<file path="config.mk">
export PLATFORM = ihp-sg13g2
export DESIGN_NAME = microwave_timer_ctrl_flat
export DESIGN_NICKNAME = d
export VERILOG_FILES = /design/src/rtl/microwave_pkg.sv /design/src/rtl/microwave_timer_ctrl_if.sv /design/src/rtl/sec_prescaler.sv /design/src/rtl/microwave_timer_ctrl.sv /design/src/flat_wrapper.sv
export SDC_FILE = /design/constraint.sdc
export NUM_CORES = 1
export LEC_CHECK = 0
export BUFFER_PORTS_ARGS = -buffer_cell sg13g2_buf_4
export CAP_MARGIN = 20
export CORE_UTILIZATION = 56
export DETAILED_ROUTE_END_ITERATION = 10
export PLACE_DENSITY = 0.8
export SETUP_SLACK_MARGIN = 0.15
export SLEW_MARGIN = 20
export SYNTH_ARGS = -nofsm -noshare
export SYNTH_HDL_FRONTEND = slang
export SYNTH_SLANG_ARGS = --single-unit
</file>
<file path="constraint.sdc">
create_clock -name clk -period 1.7 [get_ports clk]
set_clock_uncertainty 0.15 [all_clocks]
set_input_delay 0.255 -clock clk [delete_from_list [all_inputs] [get_ports clk]]
set_output_delay 0.255 -clock clk [all_outputs]
set_load 0.02 [all_outputs]
</file>
<file path="src/rtl/microwave_pkg.sv">
// Shared types and limits for the microwave cook-time controller.
package microwave_pkg;

  typedef enum logic [1:0] {
    IDLE  = 2'd0,
    RUN   = 2'd1,
    PAUSE = 2'd2,
    DONE  = 2'd3
  } state_t;

  localparam int MIN_W = 7;
  localparam int SEC_W = 6;

  localparam logic [MIN_W-1:0] MAX_MIN = 7'd99;
  localparam logic [SEC_W-1:0] MAX_SEC = 6'd59;

  function automatic logic [MIN_W-1:0] sat_min(input logic [MIN_W-1:0] m);
    return (m > MAX_MIN) ? MAX_MIN : m;
  endfunction

  function automatic logic [SEC_W-1:0] sat_sec(input logic [SEC_W-1:0] s);
    return (s > MAX_SEC) ? MAX_SEC : s;
  endfunction

endpackage

</file>
<file path="src/rtl/microwave_timer_ctrl_if.sv">
// Front-panel buttons, time load bus and status outputs of the cook-time controller.
interface microwave_timer_ctrl_if;
  import microwave_pkg::*;

  logic             door_closed;
  logic             start_btn;
  logic             stop_btn;
  logic             load_en;
  logic [MIN_W-1:0] load_min;
  logic [SEC_W-1:0] load_sec;
  logic [MIN_W-1:0] min_out;
  logic [SEC_W-1:0] sec_out;
  logic             magnetron_on;
  logic             beep;
  logic [2:0]       state_out;

  modport master (
    output door_closed, start_btn, stop_btn, load_en, load_min, load_sec,
    input  min_out, sec_out, magnetron_on, beep, state_out
  );

  modport slave (
    input  door_closed, start_btn, stop_btn, load_en, load_min, load_sec,
    output min_out, sec_out, magnetron_on, beep, state_out
  );

endinterface

</file>
<file path="src/rtl/sec_prescaler.sv">
// Modulus counter producing a one-cycle tick on its last count; clear beats enable.
module sec_prescaler #(
  parameter int MODULUS = 100
) (
  input  logic clk,
  input  logic rst_n,
  input  logic i_en,
  input  logic i_clr,
  output logic o_tick
);

  localparam int               CNT_W = $clog2(MODULUS);
  localparam logic [CNT_W-1:0] LAST  = CNT_W'(MODULUS - 1);

  logic [CNT_W-1:0] r_cnt;

  assign o_tick = i_en && (r_cnt == LAST);

  always_ff @(posedge clk or negedge rst_n) begin
    if (!rst_n) begin
      r_cnt <= '0;
    end else if (i_clr) begin
      r_cnt <= '0;
    end else if (i_en) begin
      r_cnt <= o_tick ? '0 : r_cnt + 1'b1;
    end
  end

endmodule

</file>
<file path="src/rtl/microwave_timer_ctrl.sv">
// Microwave cook-time controller: MM:SS countdown, magnetron enable and completion beep.
module microwave_timer_ctrl
  import microwave_pkg::*;
#(
  parameter int TICKS_PER_SEC = 100,
  parameter int BEEP_SECS     = 3
) (
  input  logic                  clk,
  input  logic                  rst_n,
  microwave_timer_ctrl_if.slave bus
);

  localparam int              BC_W      = $clog2(BEEP_SECS + 1);
  localparam logic [BC_W-1:0] BEEP_LAST = BC_W'(BEEP_SECS - 1);

  state_t           r_state, w_state_nxt;
  logic [MIN_W-1:0] r_min, w_min_nxt;
  logic [SEC_W-1:0] r_sec, w_sec_nxt;
  logic [BC_W-1:0]  r_beep_cnt, w_beep_cnt_nxt;
  logic             r_mag, w_mag_nxt;
  logic             r_beep, w_beep_nxt;

  logic w_tick, w_en, w_clr, w_pause_req, w_time_zero, w_time_one;

  assign w_time_zero = (r_min == '0) && (r_sec == '0);
  assign w_time_one  = (r_min == '0) && (r_sec == SEC_W'(1));
  assign w_pause_req = bus.stop_btn || !bus.door_closed;

  // A pausing RUN cycle must not advance the prescaler, so its phase survives the pause.
  assign w_en  = ((r_state == RUN) && !w_pause_req) || (r_state == DONE);
  assign w_clr = (r_state == IDLE) || (w_state_nxt == IDLE);

  sec_prescaler #(.MODULUS(TICKS_PER_SEC)) u_prescaler (
    .clk    (clk),
    .rst_n  (rst_n),
    .i_en   (w_en),
    .i_clr  (w_clr),
    .o_tick (w_tick)
  );

  always_ff @(posedge clk or negedge rst_n) begin
    if (!rst_n) r_state <= IDLE;
    else        r_state <= w_state_nxt;
  end

  always_comb begin
    w_state_nxt = r_state;
    case (r_state)
      IDLE:  if (!bus.stop_btn && bus.door_closed && bus.start_btn && !w_time_zero)
               w_state_nxt = RUN;
      RUN:   if (w_pause_req)              w_state_nxt = PAUSE;
             else if (w_tick && w_time_one) w_state_nxt = DONE;
      PAUSE: if (bus.stop_btn)                           w_state_nxt = IDLE;
             else if (bus.door_closed && bus.start_btn)  w_state_nxt = RUN;
      DONE:  if (bus.stop_btn || bus.start_btn)          w_state_nxt = IDLE;
             else if (w_tick && (r_beep_cnt == BEEP_LAST)) w_state_nxt = IDLE;
      default: w_state_nxt = IDLE;
    endcase
  end

  always_comb begin
    w_min_nxt      = r_min;
    w_sec_nxt      = r_sec;
    w_beep_cnt_nxt = '0;
    w_mag_nxt      = (r_state == RUN);
    w_beep_nxt     = (r_state == DONE);
    case (r_state)
      IDLE: begin
        if (bus.stop_btn) begin
          w_min_nxt = '0;
          w_sec_nxt = '0;
        end else if (bus.load_en) begin
          w_min_nxt = sat_min(bus.load_min);
          w_sec_nxt = sat_sec(bus.load_sec);
        end
      end
      RUN: begin
        // w_tick is already suppressed on pausing cycles.
        if (w_tick && !w_time_zero) begin
          if (r_sec != '0) begin
            w_sec_nxt = r_sec - 1'b1;
          end else begin
            w_sec_nxt = MAX_SEC;
            w_min_nxt = r_min - 1'b1;
          end
        end
      end
      PAUSE: begin
        if (bus.stop_btn) begin
          w_min_nxt = '0;
          w_sec_nxt = '0;
        end
      end
      DONE: w_beep_cnt_nxt = w_tick ? r_beep_cnt + 1'b1 : r_beep_cnt;
      default: ;
    endcase
  end

  always_ff @(posedge clk or negedge rst_n) begin
    if (!rst_n) begin
      r_min      <= '0;
      r_sec      <= '0;
      r_beep_cnt <= '0;
      r_mag      <= 1'b0;
      r_beep     <= 1'b0;
    end else begin
      r_min      <= w_min_nxt;
      r_sec      <= w_sec_nxt;
      r_beep_cnt <= w_beep_cnt_nxt;
      r_mag      <= w_mag_nxt;
      r_beep     <= w_beep_nxt;
    end
  end

  assign bus.min_out      = r_min;
  assign bus.sec_out      = r_sec;
  assign bus.magnetron_on = r_mag;
  assign bus.beep         = r_beep;
  assign bus.state_out    = {1'b0, r_state};

endmodule

</file>
<file path="src/flat_wrapper.sv">
// flat-port wrapper written by rule: the top's interface ports become plain ports
module microwave_timer_ctrl_flat import microwave_pkg::*;
#(
  parameter int TICKS_PER_SEC = 100,
  parameter int BEEP_SECS     = 3
)
  (clk, rst_n, bus_door_closed, bus_start_btn, bus_stop_btn, bus_load_en, bus_load_min, bus_load_sec, bus_min_out, bus_sec_out, bus_magnetron_on, bus_beep, bus_state_out);
  microwave_timer_ctrl_if bus_i ();
  input  logic clk;
  input  logic rst_n;
  input wire logic [$bits(bus_i.door_closed)-1:0] bus_door_closed;
  input wire logic [$bits(bus_i.start_btn)-1:0] bus_start_btn;
  input wire logic [$bits(bus_i.stop_btn)-1:0] bus_stop_btn;
  input wire logic [$bits(bus_i.load_en)-1:0] bus_load_en;
  input wire logic [$bits(bus_i.load_min)-1:0] bus_load_min;
  input wire logic [$bits(bus_i.load_sec)-1:0] bus_load_sec;
  output wire logic [$bits(bus_i.min_out)-1:0] bus_min_out;
  output wire logic [$bits(bus_i.sec_out)-1:0] bus_sec_out;
  output wire logic [$bits(bus_i.magnetron_on)-1:0] bus_magnetron_on;
  output wire logic [$bits(bus_i.beep)-1:0] bus_beep;
  output wire logic [$bits(bus_i.state_out)-1:0] bus_state_out;
  assign bus_i.door_closed = bus_door_closed;
  assign bus_i.start_btn = bus_start_btn;
  assign bus_i.stop_btn = bus_stop_btn;
  assign bus_i.load_en = bus_load_en;
  assign bus_i.load_min = bus_load_min;
  assign bus_i.load_sec = bus_load_sec;
  assign bus_min_out = bus_i.min_out;
  assign bus_sec_out = bus_i.sec_out;
  assign bus_magnetron_on = bus_i.magnetron_on;
  assign bus_beep = bus_i.beep;
  assign bus_state_out = bus_i.state_out;
  microwave_timer_ctrl #(.TICKS_PER_SEC(TICKS_PER_SEC), .BEEP_SECS(BEEP_SECS)) u_core (.clk(clk), .rst_n(rst_n), .bus(bus_i));
endmodule
</file>
## After elaboration in Yosys (flattened, before gate mapping)

Cells that the tools add are included.
Widths: inputs -> output; s select.

- Bits in registers: 26
- Bits of input ports: 19
- Output and inout port bits: 18
- Word-level logic and storage cells: 79

- $add $sub $neg: 4
- $lt $le $gt $ge: 2
- Equality and inequality tests: 11
- Muxes and demuxes: 27
- Reduce and logical (&&, ||, !) cells: 28

Operators by type and width:

| kind | count |
|---|---|
| $mux 7 | 9 |
| $mux 6 | 6 |
| $pmux 7 s3 | 1 |
| $mux 2 | 9 |
| $pmux 6 s3 | 1 |
| $logic_and 1x1->1 | 11 |
| $ne 2x2->1 const B | 4 |
| $pmux 2 s4 | 1 |
| $add 7x1->7 const B | 1 |
| $eq 7x7->1 const B | 1 |
| $gt 7x7->1 const B | 1 |
| $logic_not 7->1 | 1 |
| $sub 7x1->7 const B | 1 |
| $eq 2x2->1 const B | 3 |
| $eq 6x1->1 const B | 1 |
| $gt 6x6->1 const B | 1 |
| $logic_not 6->1 | 1 |
| $reduce_bool 6->1 | 1 |
| $sub 6x1->6 const B | 1 |
| $reduce_and 5->1 | 1 |
| $logic_not 1->1 | 4 |
| $logic_not 2->1 | 2 |
| $logic_or 1x1->1 | 4 |
| $reduce_and 4->1 | 1 |
| other kinds (5) | 5 |

## Logic depth before layout (Yosys ltp)

Gate-level depths: netlist of the first run.

- Depth in word-level cells: 13
- Mapped depth: 7
- Mapped depth without buffers: 6

## Cells and area by module

From an unflattened synthesis of the first run, not the netlist that was laid out.

- Cells, all modules: 193
- Area total of the unflattened synthesis: 2880.9 um2

Modules (own cells, without submodules):

| module | instances | cells an instance | area each (um2) | sequential area each (um2) |
|---|---|---|---|---|
| microwave_timer_ctrl | 1 | 156 | 2240.4 | 930.8 |
| sec_prescaler | 1 | 37 | 640.5 | 342.9 |

## Least setup slack after synthesis of the first run

Ideal clock, no wire load.

- Path type: flip-flop to flip-flop
- From: register u_core.r_sec[2], in the netlist u_core.bus.sec_out[2]
- To: register u_core.r_min[3], in the netlist u_core.bus.min_out[3]
- Library setup time: 0.137 ns
- Arrival: 1.176 ns
- Required time: 1.413 ns
- Path slack: 0.237 ns
- Stages on the path, launching flop included: 7
- Buffers on the path: 1
- Clock period less this slack: 1.463 ns
- Cell sequence: dfrbpq_1 -> nor4_2 -> nand4_1 -> and4_1 -> buf_4 -> o21ai_1 -> a221oi_1

- Longest elaborated chain between the ends: 6
- Elaborated cells on any way between the ends: 8

Ends and longest elaborated chain:

| what | RTL line | source |
|---|---|---|
| start: declaration | microwave_timer_ctrl.sv:18 | `logic [SEC_W-1:0] r_sec, w_sec_nxt;` |
| start signal: assignment | microwave_timer_ctrl.sv:108 | `r_sec <= w_sec_nxt;` |
| $logic_not 6->1 | microwave_timer_ctrl.sv:25 | `assign w_time_zero = (r_min == '0) && (r_sec == '0);` |
| $logic_and 1x1->1 | microwave_timer_ctrl.sv:25 |  |
| $logic_not 1->1 | microwave_timer_ctrl.sv:79 | `if (w_tick && !w_time_zero) begin` |
| $logic_and 1x1->1 | microwave_timer_ctrl.sv:79 |  |
| $ne 2x2->1 (no line) | - |  |
| $reduce_and 5->1 (no line) * | - |  |
| end signal: assignment | microwave_timer_ctrl.sv:107 | `r_min <= w_min_nxt;` |
| end: declaration | microwave_timer_ctrl.sv:17 | `logic [MIN_W-1:0] r_min, w_min_nxt;` |

Mark *: on every way between the ends. The rest lies on a longest branch, timed or not.
A chain may end at the register's enable or synchronous reset.

## Worst setup path after layout of the first run

- From: register u_core.u_prescaler.r_cnt[5]
- To: register u_core.r_sec[2], in the netlist u_core.bus.sec_out[2]

- Longest elaborated chain between the ends: 5

Ends and longest elaborated chain:

| what | RTL line | source |
|---|---|---|
| start: declaration | sec_prescaler.sv:15 | `logic [CNT_W-1:0] r_cnt;` |
| start signal: assignment | sec_prescaler.sv:25 | `r_cnt <= o_tick ? '0 : r_cnt + 1'b1;` |
| $eq 7x7->1 | sec_prescaler.sv:17 | `assign o_tick = i_en && (r_cnt == LAST);` |
| $logic_and 1x1->1 | sec_prescaler.sv:17 |  |
| $logic_and 1x1->1 | microwave_timer_ctrl.sv:79 |  |
| $ne 2x2->1 (no line) | - |  |
| $reduce_and 4->1 (no line) | - |  |

Every way passes these cells.

==> results.md, run 1 <==
* Outcome: finished clean
* Setup_tns at 0 ps
* # nets final at 290
* CTS Buffer Depth at 2
* Area of the core at 0.005240 sq mm
* Final setup vio count at 0
* Max-cap viol count at 0
* Worst VDD drop at 3548 uV
* Pre-antenna DRT Iters at 4
* Pre-CTS setup slack at 69.48 ps
* Tot Pwr at 1.793 mW
* R2r setup slk at 110 ps
* Clock root cell: buf_4
* Synth warn at 1
* Metal4 routed WL at 530 um
* Share of layout cells above drive strength 1 at 18.45%
* Leakage power at 111.4 nW
* Initial antenna violation count at 0
* Fillers at 244
* Pwr Density at 470.8 mW/mm^2
* Starting Density at 57.34%
* Max layer used: Metal4
* Arrival time at the worst endpoint at 1520 ps
* Syn avg cell area at 14.80 sq um
* Antenna Cells at 0
* Syn Inst Count at 203
* Final hold slack at 107.1 ps
* Non-Filler Instances at 271
* Crit Path Max Fanout at 6
* I/O Buffers at 35
* Part of the Yosys area used for sequential elements at 42.40%
* Syn nets at 222
* Final worst path period share at 93.74%
* Cell area after synthesis at 0.003005 sq mm
* GRT Residual Overflow at 0
* Via count at 1827
* Hold Path Class: input port to async pin
* CTS Buf Count at 5
* Number of global-route vias before repair at 1835
* CP startpoint kind: flip-flop
* Synth cell types at 28
* Wire length per cell at 25.77 um
* GRT Util Overall at 8.334%
* TritonCTS Sinks at 26
* Pin count of the biggest net entering global routing at 9
* Max-fanout violation count at 0
* Final wirelength at 6985 um
* Post-route ant nets at 0
* Core Util, Final at 72.68%
* Finished Cell Area at 0.003808 sq mm
* Slew headroom at 87.09%
* Rows at 19
* Routed wl Metal3 at 3019 um
* Commonest non-fill, non-tap cells in the layout: 40 x buf_4, 31 x buf_1, 26 x dfrbpq_1
* CP cell instances: nand3b_1, nor4_2, buf_1, nand4_1, buf_2, buf_1, a22oi_1, a21o_1
* Worst path max stage delay at 220 ps
* H-tree depth at 2
* DR DRC count at 0
* Ports at 37
* Worst Tran Pin Value at 323.7 ps
* Metal2 Wirelength at 3435 um
* Chip width at 108.3 um
* Skew-Pair Late Insertion Delay at 200 ps
* RR Startpoint: u_core.u_prescaler.r_cnt[5]
* Setup crit end kind: flip-flop
* Hold Buf Count CTS at 0
* Final Max Tran Viols at 0
* Slowest CP cell: dfrbpq_1
* Path depth of the worst reg2reg path at 8
* CTS tree: built
* Detailed placement HPWL at 5465 um
* Placer congestion estimate at 0.5666
* Global-route wire length before repair at 11410 um
* RSZ-0062 raised after global routing: yes
* Post-route setup slack at 106.5 ps
* Vias per cell at 6.742
* Inst Count DP at 253
* Post-layout min period at 1594 ps
* Crit Path Class: flip-flop to flip-flop
* Area delta synth->final at 26.75%
* Most used cell, CP: buf_1
* Commonest non-fill, non-tap cell in the layout: buf_4
* Worst reg2reg endpoint: u_core.bus.sec_out[2]
* Placed instance area at 0.003609 sq mm
* Final Hold Vio Count at 0
* Max Clk Rate at 627.5 MHz
* Die Y at 108.3 um
* Detailed Route Iter0 Violations at 195
* Tap cells at 0
* Post-synthesis register bit count at 26
* CP required at 1630 ps
* DIE AREA at 0.01172 sq mm
* Worst-path clk slew at 60 ps
-- cells in the mapped netlist --
library cell | n | area, sq um
dfrbpq_1 | 26 | 1274
o21ai_1 | 22 | 199.6
inv_1 | 15 | 81.65
a21oi_1 | 14 | 127.0
a22oi_1 | 14 | 151.9
nand2_1 | 13 | 94.35
nor2_1 | 13 | 94.35
a21o_1 | 8 | 101.6
a221oi_1 | 8 | 116.1
and2_1 | 6 | 54.43
buf_1 | 6 | 43.55
nand3_1 | 6 | 54.43
nand4_1 | 6 | 65.32
nor3_1 | 6 | 54.43
or2_1 | 6 | 54.43
nand2b_1 | 5 | 45.36
nor4_1 | 4 | 43.55
nor2b_1 | 3 | 27.22
or3_1 | 3 | 38.10
or4_1 | 3 | 43.55
xnor2_1 | 3 | 43.55
xor2_1 | 3 | 43.55
and4_1 | 2 | 29.03
buf_4 | 2 | 29.03
nand3b_1 | 2 | 25.40
nor4_2 | 2 | 43.55
mux2_1 | 1 | 18.14
tielo | 1 | 7.258
-- sequential cells by signal (all words and copies together), names as in the netlist --
signal	flops
u_core.bus.beep	1
u_core.r_state	2
u_core.r_beep_cnt	2
u_core.bus.magnetron_on	1
u_core.bus.sec_out	6
u_core.u_prescaler.r_cnt	7
u_core.bus.min_out	7
-- timing repair --
item / in CTS / in global routing
setup endpoints to repair: 12 / 20
gates cloned: 0 / 0
gates resized for setup: 1 / 5
pin swaps: 3 / 4
setup buffers: 5 / 6
-- worst max-delay path, delay by kind of cell (launching register included) --
family	cells	cell delay [ps]
buffers and inverters	3	400
AND/OR/NAND/NOR	3	520
AO/OA/AOI/OAI	2	190
flip-flops	1	220
-- how the worst max path moves through the flow --
stage	start	slack (ps)	to
after floorplan	u_core.bus.sec_out[2]	240	u_core.bus.min_out[3]
after global placement	u_core.r_state[1]	120	u_core.bus.sec_out[2]
after detailed placement	u_core.u_prescaler.r_cnt[5]	70	u_core.bus.sec_out[5]
after CTS	u_core.u_prescaler.r_cnt[5]	160	u_core.bus.min_out[4]
after global routing	u_core.u_prescaler.r_cnt[5]	50	u_core.bus.sec_out[5]
final	u_core.u_prescaler.r_cnt[5]	110	u_core.bus.sec_out[2]
-- metal layers --
metal	GRT usage (%)	vias up
Metal5	0	-
Metal4	0.6098	0
Metal3	12.73	107
Metal2	21.22	816
Metal1	-	904
-- cell type report --
type / instances / area [sq um] / area share, %
clock inverter: 2 / 10.89 / 0.2859
multi-input combinational: 153 / 1602 / 42.07
clock buffer: 5 / 72.58 / 1.906
timing repair buffer: 69 / 760.2 / 19.96
sequential: 26 / 1274 / 33.44
inverter: 15 / 81.65 / 2.144
tie: 1 / 7.258 / 0.1906
-- logic make-up after synthesis --
group / Yosys count / share of synthesized area (%)
and+or+nand+nor: 80 / 25.55
buffers and inverters: 23 / 5.134
muxes: 1 / 0.6040
other: 1 / 0.2416
DFF: 26 / 42.40
xor gates and xnor gates: 6 / 2.899
AOI/OAI and AO/OA: 66 / 23.17
-- power by group --
part / internal (mW) / switching, mW / total (mW)
registers: 0.940 / 0.0790 / 1.02
logic: 0.234 / 0.290 / 0.525
clock network: 0.112 / 0.137 / 0.249
No activity file was read; power rests on OpenSTA's default activity.
==> run 2: changes to the inputs <==
--- a/config.mk
+++ b/config.mk
@@ -9,7 +9,10 @@
 export CAP_MARGIN = 20
 export CORE_UTILIZATION = 56
 export DETAILED_ROUTE_END_ITERATION = 10
+export GPL_ROUTABILITY_DRIVEN = 1
 export PLACE_DENSITY = 0.8
+export RECOVER_POWER = 100
+export REMOVE_ABC_BUFFERS = 1
 export SETUP_SLACK_MARGIN = 0.15
 export SLEW_MARGIN = 20
 export SYNTH_ARGS = -nofsm -noshare
==> results.md, run 2 (synthesized netlist as in run 1, its figures left out) <==
* Outcome: finished clean
* Skew-Pair Late Insertion Delay at 200 ps
* GRT Util Overall at 8.187%
* Core Util, Final at 69.25%
* Vias per cell at 6.861
* Pin count of the biggest net entering global routing at 9
* Fillers at 253
* CP cell instances: nand3b_1, nor4_2, and4_1, buf_1, o21ai_1, a21o_1
* H-tree depth at 2
* Final Max Tran Viols at 0
* CP bufs+invs at 1
* Grt Metal2 use at 21.59%
* Area delta synth->final at 20.77%
* Detailed placement HPWL at 5471 um
* I/O Buffers at 35
* Worst path max stage delay at 230 ps
* Inst Count DP at 255
* Post-route ant nets at 0
* Global-route wire length before repair at 11100 um
* # nets final at 286
* CP startpoint kind: flip-flop
* Worst VDD drop at 2714 uV
* Leakage power at 121.1 nW
* Pwr Density at 476.4 mW/mm^2
* CTS Buffer Depth at 2
* Final worst path period share at 90.73%
* Hold Path Class: input port to flip-flop
* Non-Filler Instances at 267
* Max Clk Rate at 648.3 MHz
* Number of global-route vias before repair at 1801
* Worst-path clk slew at 50 ps
* Max-cap viol count at 0
* Final wirelength at 6938 um
* GRT Max-Usage Layer: Metal2
* Antenna Cells at 0
* Crit Path Class: flip-flop to flip-flop
* DIE AREA at 0.01172 sq mm
* Final Hold Vio Count at 0
* Slew headroom at 89.32%
* DR DRC count at 0
* Detailed Route Iter0 Violations at 142
* Setup crit end kind: flip-flop
* CTS Buf Count at 5
* Tap cells at 0
* Die Y at 108.3 um
* Rows at 19
* CP required at 1640 ps
* Initial antenna violation count at 0
* CP top delay family: simple AND/OR/NAND/NOR gates
* CTS tree: built
* Commonest non-fill, non-tap cell in the layout: buf_1
* Metal3 usage at 11.44%
* Pre-antenna DRT Iters at 4
* GRT Residual Overflow at 0
* Starting Density at 57.34%
* Share of layout cells above drive strength 1 at 10.49%
* Max-fanout violation count at 0
* Metal4 usage at 1.301%
* Crit Path Max Fanout at 8
* Hold Buf Count CTS at 0
* Via count at 1832
* Clock root cell: buf_4
* TritonCTS Sinks at 26
* Slowest CP cell: and4_1
* Chip width at 108.3 um
* Placer congestion estimate at 0.5062
* Worst Tran Pin Value at 267.7 ps
* Post-layout min period at 1542 ps
* Wire length per cell at 25.99 um
* Final setup vio count at 0
* Ports at 37
* Area of the core at 0.005240 sq mm
* Commonest non-fill, non-tap cells in the layout: 46 x buf_1, 26 x dfrbpq_1, 22 x o21ai_1, 22 x buf_4, 17 x inv_1
* Arrival time at the worst endpoint at 1480 ps
* RSZ-0062 raised after global routing: yes
[run 2: final cells by class]
cell class	instances	area, sq um	share of cell area [%]
clock buffer	5	72.58	2.000
timing repair buffer	65	598.8	16.50
sequential	26	1274	35.10
clock inverter	2	10.89	0.3000
tie	1	7.258	0.2000
inverter	15	81.65	2.250
multi-input combinational	153	1584	43.65
[run 2: layer usage]
metal	share of wire, %	routed length, um
Metal5	0	0
Metal4	9.0	623
Metal3	40	2760
Metal2	51	3554
[run 2: where the power goes]
part           internal (mW)  switching (mW)  total, mW
registers              0.940          0.0731       1.01
logic                  0.181           0.290      0.471
clock network          0.112           0.132      0.245
total                   1.23           0.495       1.73
[run 2: worst reg2reg max path, delay by kind of cell, from the launching register on]
| kind | cells | stage delay (ps) |
|---|---|---|
| and+or+nand+nor | 3 | 630 |
| AOI/OAI and AO/OA | 2 | 240 |
| DFF | 1 | 220 |
| buffers and inverters | 1 | 200 |
[run 2: path summary, 6_finish.rpt]
path	start	end	slack, ps	cells past startpoint
hold / removal	bus_load_min[3]	u_core.bus.min_out[3]	100	3
max in group asynchronous	rst_n	u_core.bus.magnetron_on	900	2
hold reg to reg	u_core.u_prescaler.r_cnt[6]	u_core.u_prescaler.r_cnt[6]	170	2
min in group asynchronous	rst_n	u_core.bus.sec_out[5]	190	1
setup / recovery	u_core.u_prescaler.r_cnt[5]	u_core.bus.min_out[6]	160	6
setup reg to reg	u_core.u_prescaler.r_cnt[5]	u_core.bus.min_out[6]	160	6
[run 2: what timing repair did]
action,CTS,global route
setup buffers,0,5
gates resized for setup,0,5
cloned,0,0
endpoints found under the setup margin,7,19
pin swaps,2,3
[run 2: per-stage QoR]
step	TNS [ps]	setup WS [ps]	power (mW)	hold WS (ps)	cell area (sq um)
final	0	157.6	1.729	102.3	3629
after detailed placement	0	155.3	1.531	164.3	3622
after global routing	0	45.33	1.811	109.5	3629
after global placement	0	191.8	1.519	158.5	3622
after floorplan	-72.13	-50.91	1.278	136.0	2932
after CTS	0	141.3	1.774	94.76	3705
==> run 3: changes to the inputs <==
--- a/config.mk
+++ b/config.mk
@@ -10,6 +10,7 @@
 export CORE_UTILIZATION = 56
 export DETAILED_ROUTE_END_ITERATION = 10
 export GPL_ROUTABILITY_DRIVEN = 1
+export HOLD_SLACK_MARGIN = 0.12
 export PLACE_DENSITY = 0.8
 export RECOVER_POWER = 100
 export REMOVE_ABC_BUFFERS = 1
==> results.md, run 3 (synthesized netlist as in run 1, its figures left out) <==
* DIE AREA at 0.01172 sq mm
* Final worst path period share at 90.32%
* Rows at 19
* Area of the core at 0.005240 sq mm
* Final Max Tran Viols at 0
* Worst-path clk slew at 50 ps
* Fillers at 250
* CP startpoint kind: flip-flop
* H-tree depth at 2
* GRT Residual Overflow at 0
* Clock root cell: buf_4
* Worst path max stage delay at 230 ps
* Crit Path Class: flip-flop to flip-flop
* Max Clk Rate at 651.3 MHz
* Chip width at 108.3 um
* Skew-Pair Late Insertion Delay at 200 ps
* Metal2 Wirelength at 3552 um
* Wire length per cell at 25.84 um
* CTS Buf Count at 5
* Post-route ant nets at 0
* Leakage power at 120.0 nW
* Finished Cell Area at 0.003661 sq mm
* Area delta synth->final at 21.86%
* Non-Filler Instances at 269
* Global-route wire length before repair at 11100 um
* TritonCTS Sinks at 26
* Tot Pwr at 1.728 mW
* Outcome: finished clean
* CP cell instances: nand3b_1, nor4_2, and4_1, buf_1, o21ai_1, a21o_1
* Sequential cell area at 0.001274 sq mm
* Ports at 37
* Crit Path Max Fanout at 8
* Number of global-route vias before repair at 1802
* # nets final at 288
* Starting Density at 57.34%
* Pin count of the biggest net entering global routing at 9
* Setup crit end kind: flip-flop
* Placer congestion estimate at 0.5062
* DR DRC count at 0
* Beginning of the critical path: u_core.u_prescaler.r_cnt[5]
* Max-cap viol count at 0
* Initial antenna violation count at 0
* Max-fanout violation count at 0
* Seq pwr share at 58.6%
* Placed instance area at 0.003622 sq mm
* Gate power share at 27.3%
* Inst Count DP at 255
* Net switching power at 0.4923 mW
* Pre-antenna DRT Iters at 4
* Worst Tran Pin Value at 255.2 ps
* CTS tree: built
* CP required at 1640 ps
* Pwr Density at 472.0 mW/mm^2
* Worst reg2reg endpoint: u_core.bus.min_out[6]
* Metal4 routed WL at 641 um
* Commonest non-fill, non-tap cell in the layout: buf_1
* R2r setup slk at 160 ps
* Worst VDD drop at 4326 uV
* Routed wl Metal3 at 2746 um
* Detailed placement HPWL at 5471 um
* Slew headroom at 89.82%
* RSZ-0062 raised after global routing: yes
* Final wirelength at 6952 um
* Path depth of the worst reg2reg path at 6
* Share of layout cells above drive strength 1 at 10.41%
* Via count at 1851
* RR Startpoint: u_core.u_prescaler.r_cnt[5]
* Int Pwr at 1.236 mW
* Setup_tns at 0 ps
* Slowest CP cell: and4_1
* Final setup vio count at 0
* Clock share of power at 14.1%
* Commonest non-fill, non-tap cells in the layout: 46 x buf_1, 26 x dfrbpq_1, 22 x o21ai_1, 22 x buf_4, 17 x inv_1
* Detailed Route Iter0 Violations at 144
* Tap cells at 0
* Antenna Cells at 0
* End of the critical path: u_core.bus.min_out[6]
* Final Hold Vio Count at 0
* Switch share at 28.49%
* Area of the multi-input gates at 0.001584 sq mm
* Die Y at 108.3 um
* Vias per cell at 6.881
* GRT Util Overall at 8.187%
* Arrival time at the worst endpoint at 1470 ps
* CTS Buffer Depth at 2
* Post-layout min period at 1536 ps
* Hold Path Class: input port to flip-flop
* Core Util, Final at 69.88%
* I/O Buffers at 35
## run 3: changes by cell type in the layout (fill, tap and decap cells not counted)
cell           delta
dlygate4sd3_1     +2
## run 3: power by group through the flow
| stage | combinational [mW] | sequential, mW | clock, mW |
|---|---|---|---|
| after floorplan | 0.227 | 1.05 | 0 |
| after global placement | 0.500 | 1.02 | 0 |
| after detailed placement | 0.506 | 1.02 | 0 |
| after CTS | 0.511 | 1.01 | 0.252 |
| after global routing | 0.518 | 1.02 | 0.274 |
| final | 0.472 | 1.01 | 0.244 |
## run 3: worst min-delay path by stage
stage,from,endpoint,depth (start not counted)
after floorplan,u_core.u_prescaler.r_cnt[6],u_core.u_prescaler.r_cnt[6],2
after global placement,u_core.u_prescaler.r_cnt[6],u_core.u_prescaler.r_cnt[6],2
after detailed placement,u_core.u_prescaler.r_cnt[6],u_core.u_prescaler.r_cnt[6],2
after CTS,bus_load_min[5],u_core.bus.min_out[5],3
after global routing,bus_load_min[5],u_core.bus.min_out[5],3
final,bus_load_min[5],u_core.bus.min_out[5],3
## run 3: metal layers
metal	up-vias	global-route usage, %	part of all wire [%]
Metal5	-	0	0.17
Metal4	2	1.301	9.2
Metal3	100	11.38	39
Metal1	896	-	-
Metal2	853	21.67	51
## run 3: per-stage QoR
step	hold slack, ps	setup WS, ps
after floorplan	136.0	-50.91
after global placement	158.5	191.8
after detailed placement	164.3	155.3
after CTS	129.2	141.3
after global routing	130.9	45.33
final	139.2	164.5
## run 3: cell type report
class                      instances  share of cell area, %
clock buffer                       5                  1.982
tie                                1                 0.1982
multi-input combinational        153                  43.26
clock inverter                     2                 0.2973
inverter                          15                  2.230
sequential                        26                  34.79
timing repair buffer              67                  17.24
## run 3: worst max-delay path: cells and delay by family (launching register included)
kind	cells	cell delay [ps]
simple gates	3	630
compound gates	2	240
flops	1	220
buf+inv	1	200
## run 3: timing repair
item                                   in CTS  in global routing
resized for setup                           0                  5
setup buffers                               0                  5
endpoints found under the hold margin       3                  0
hold buffers                                2                  0
pin swaps                                   2                  3
setup endpoints to repair                   7                 19
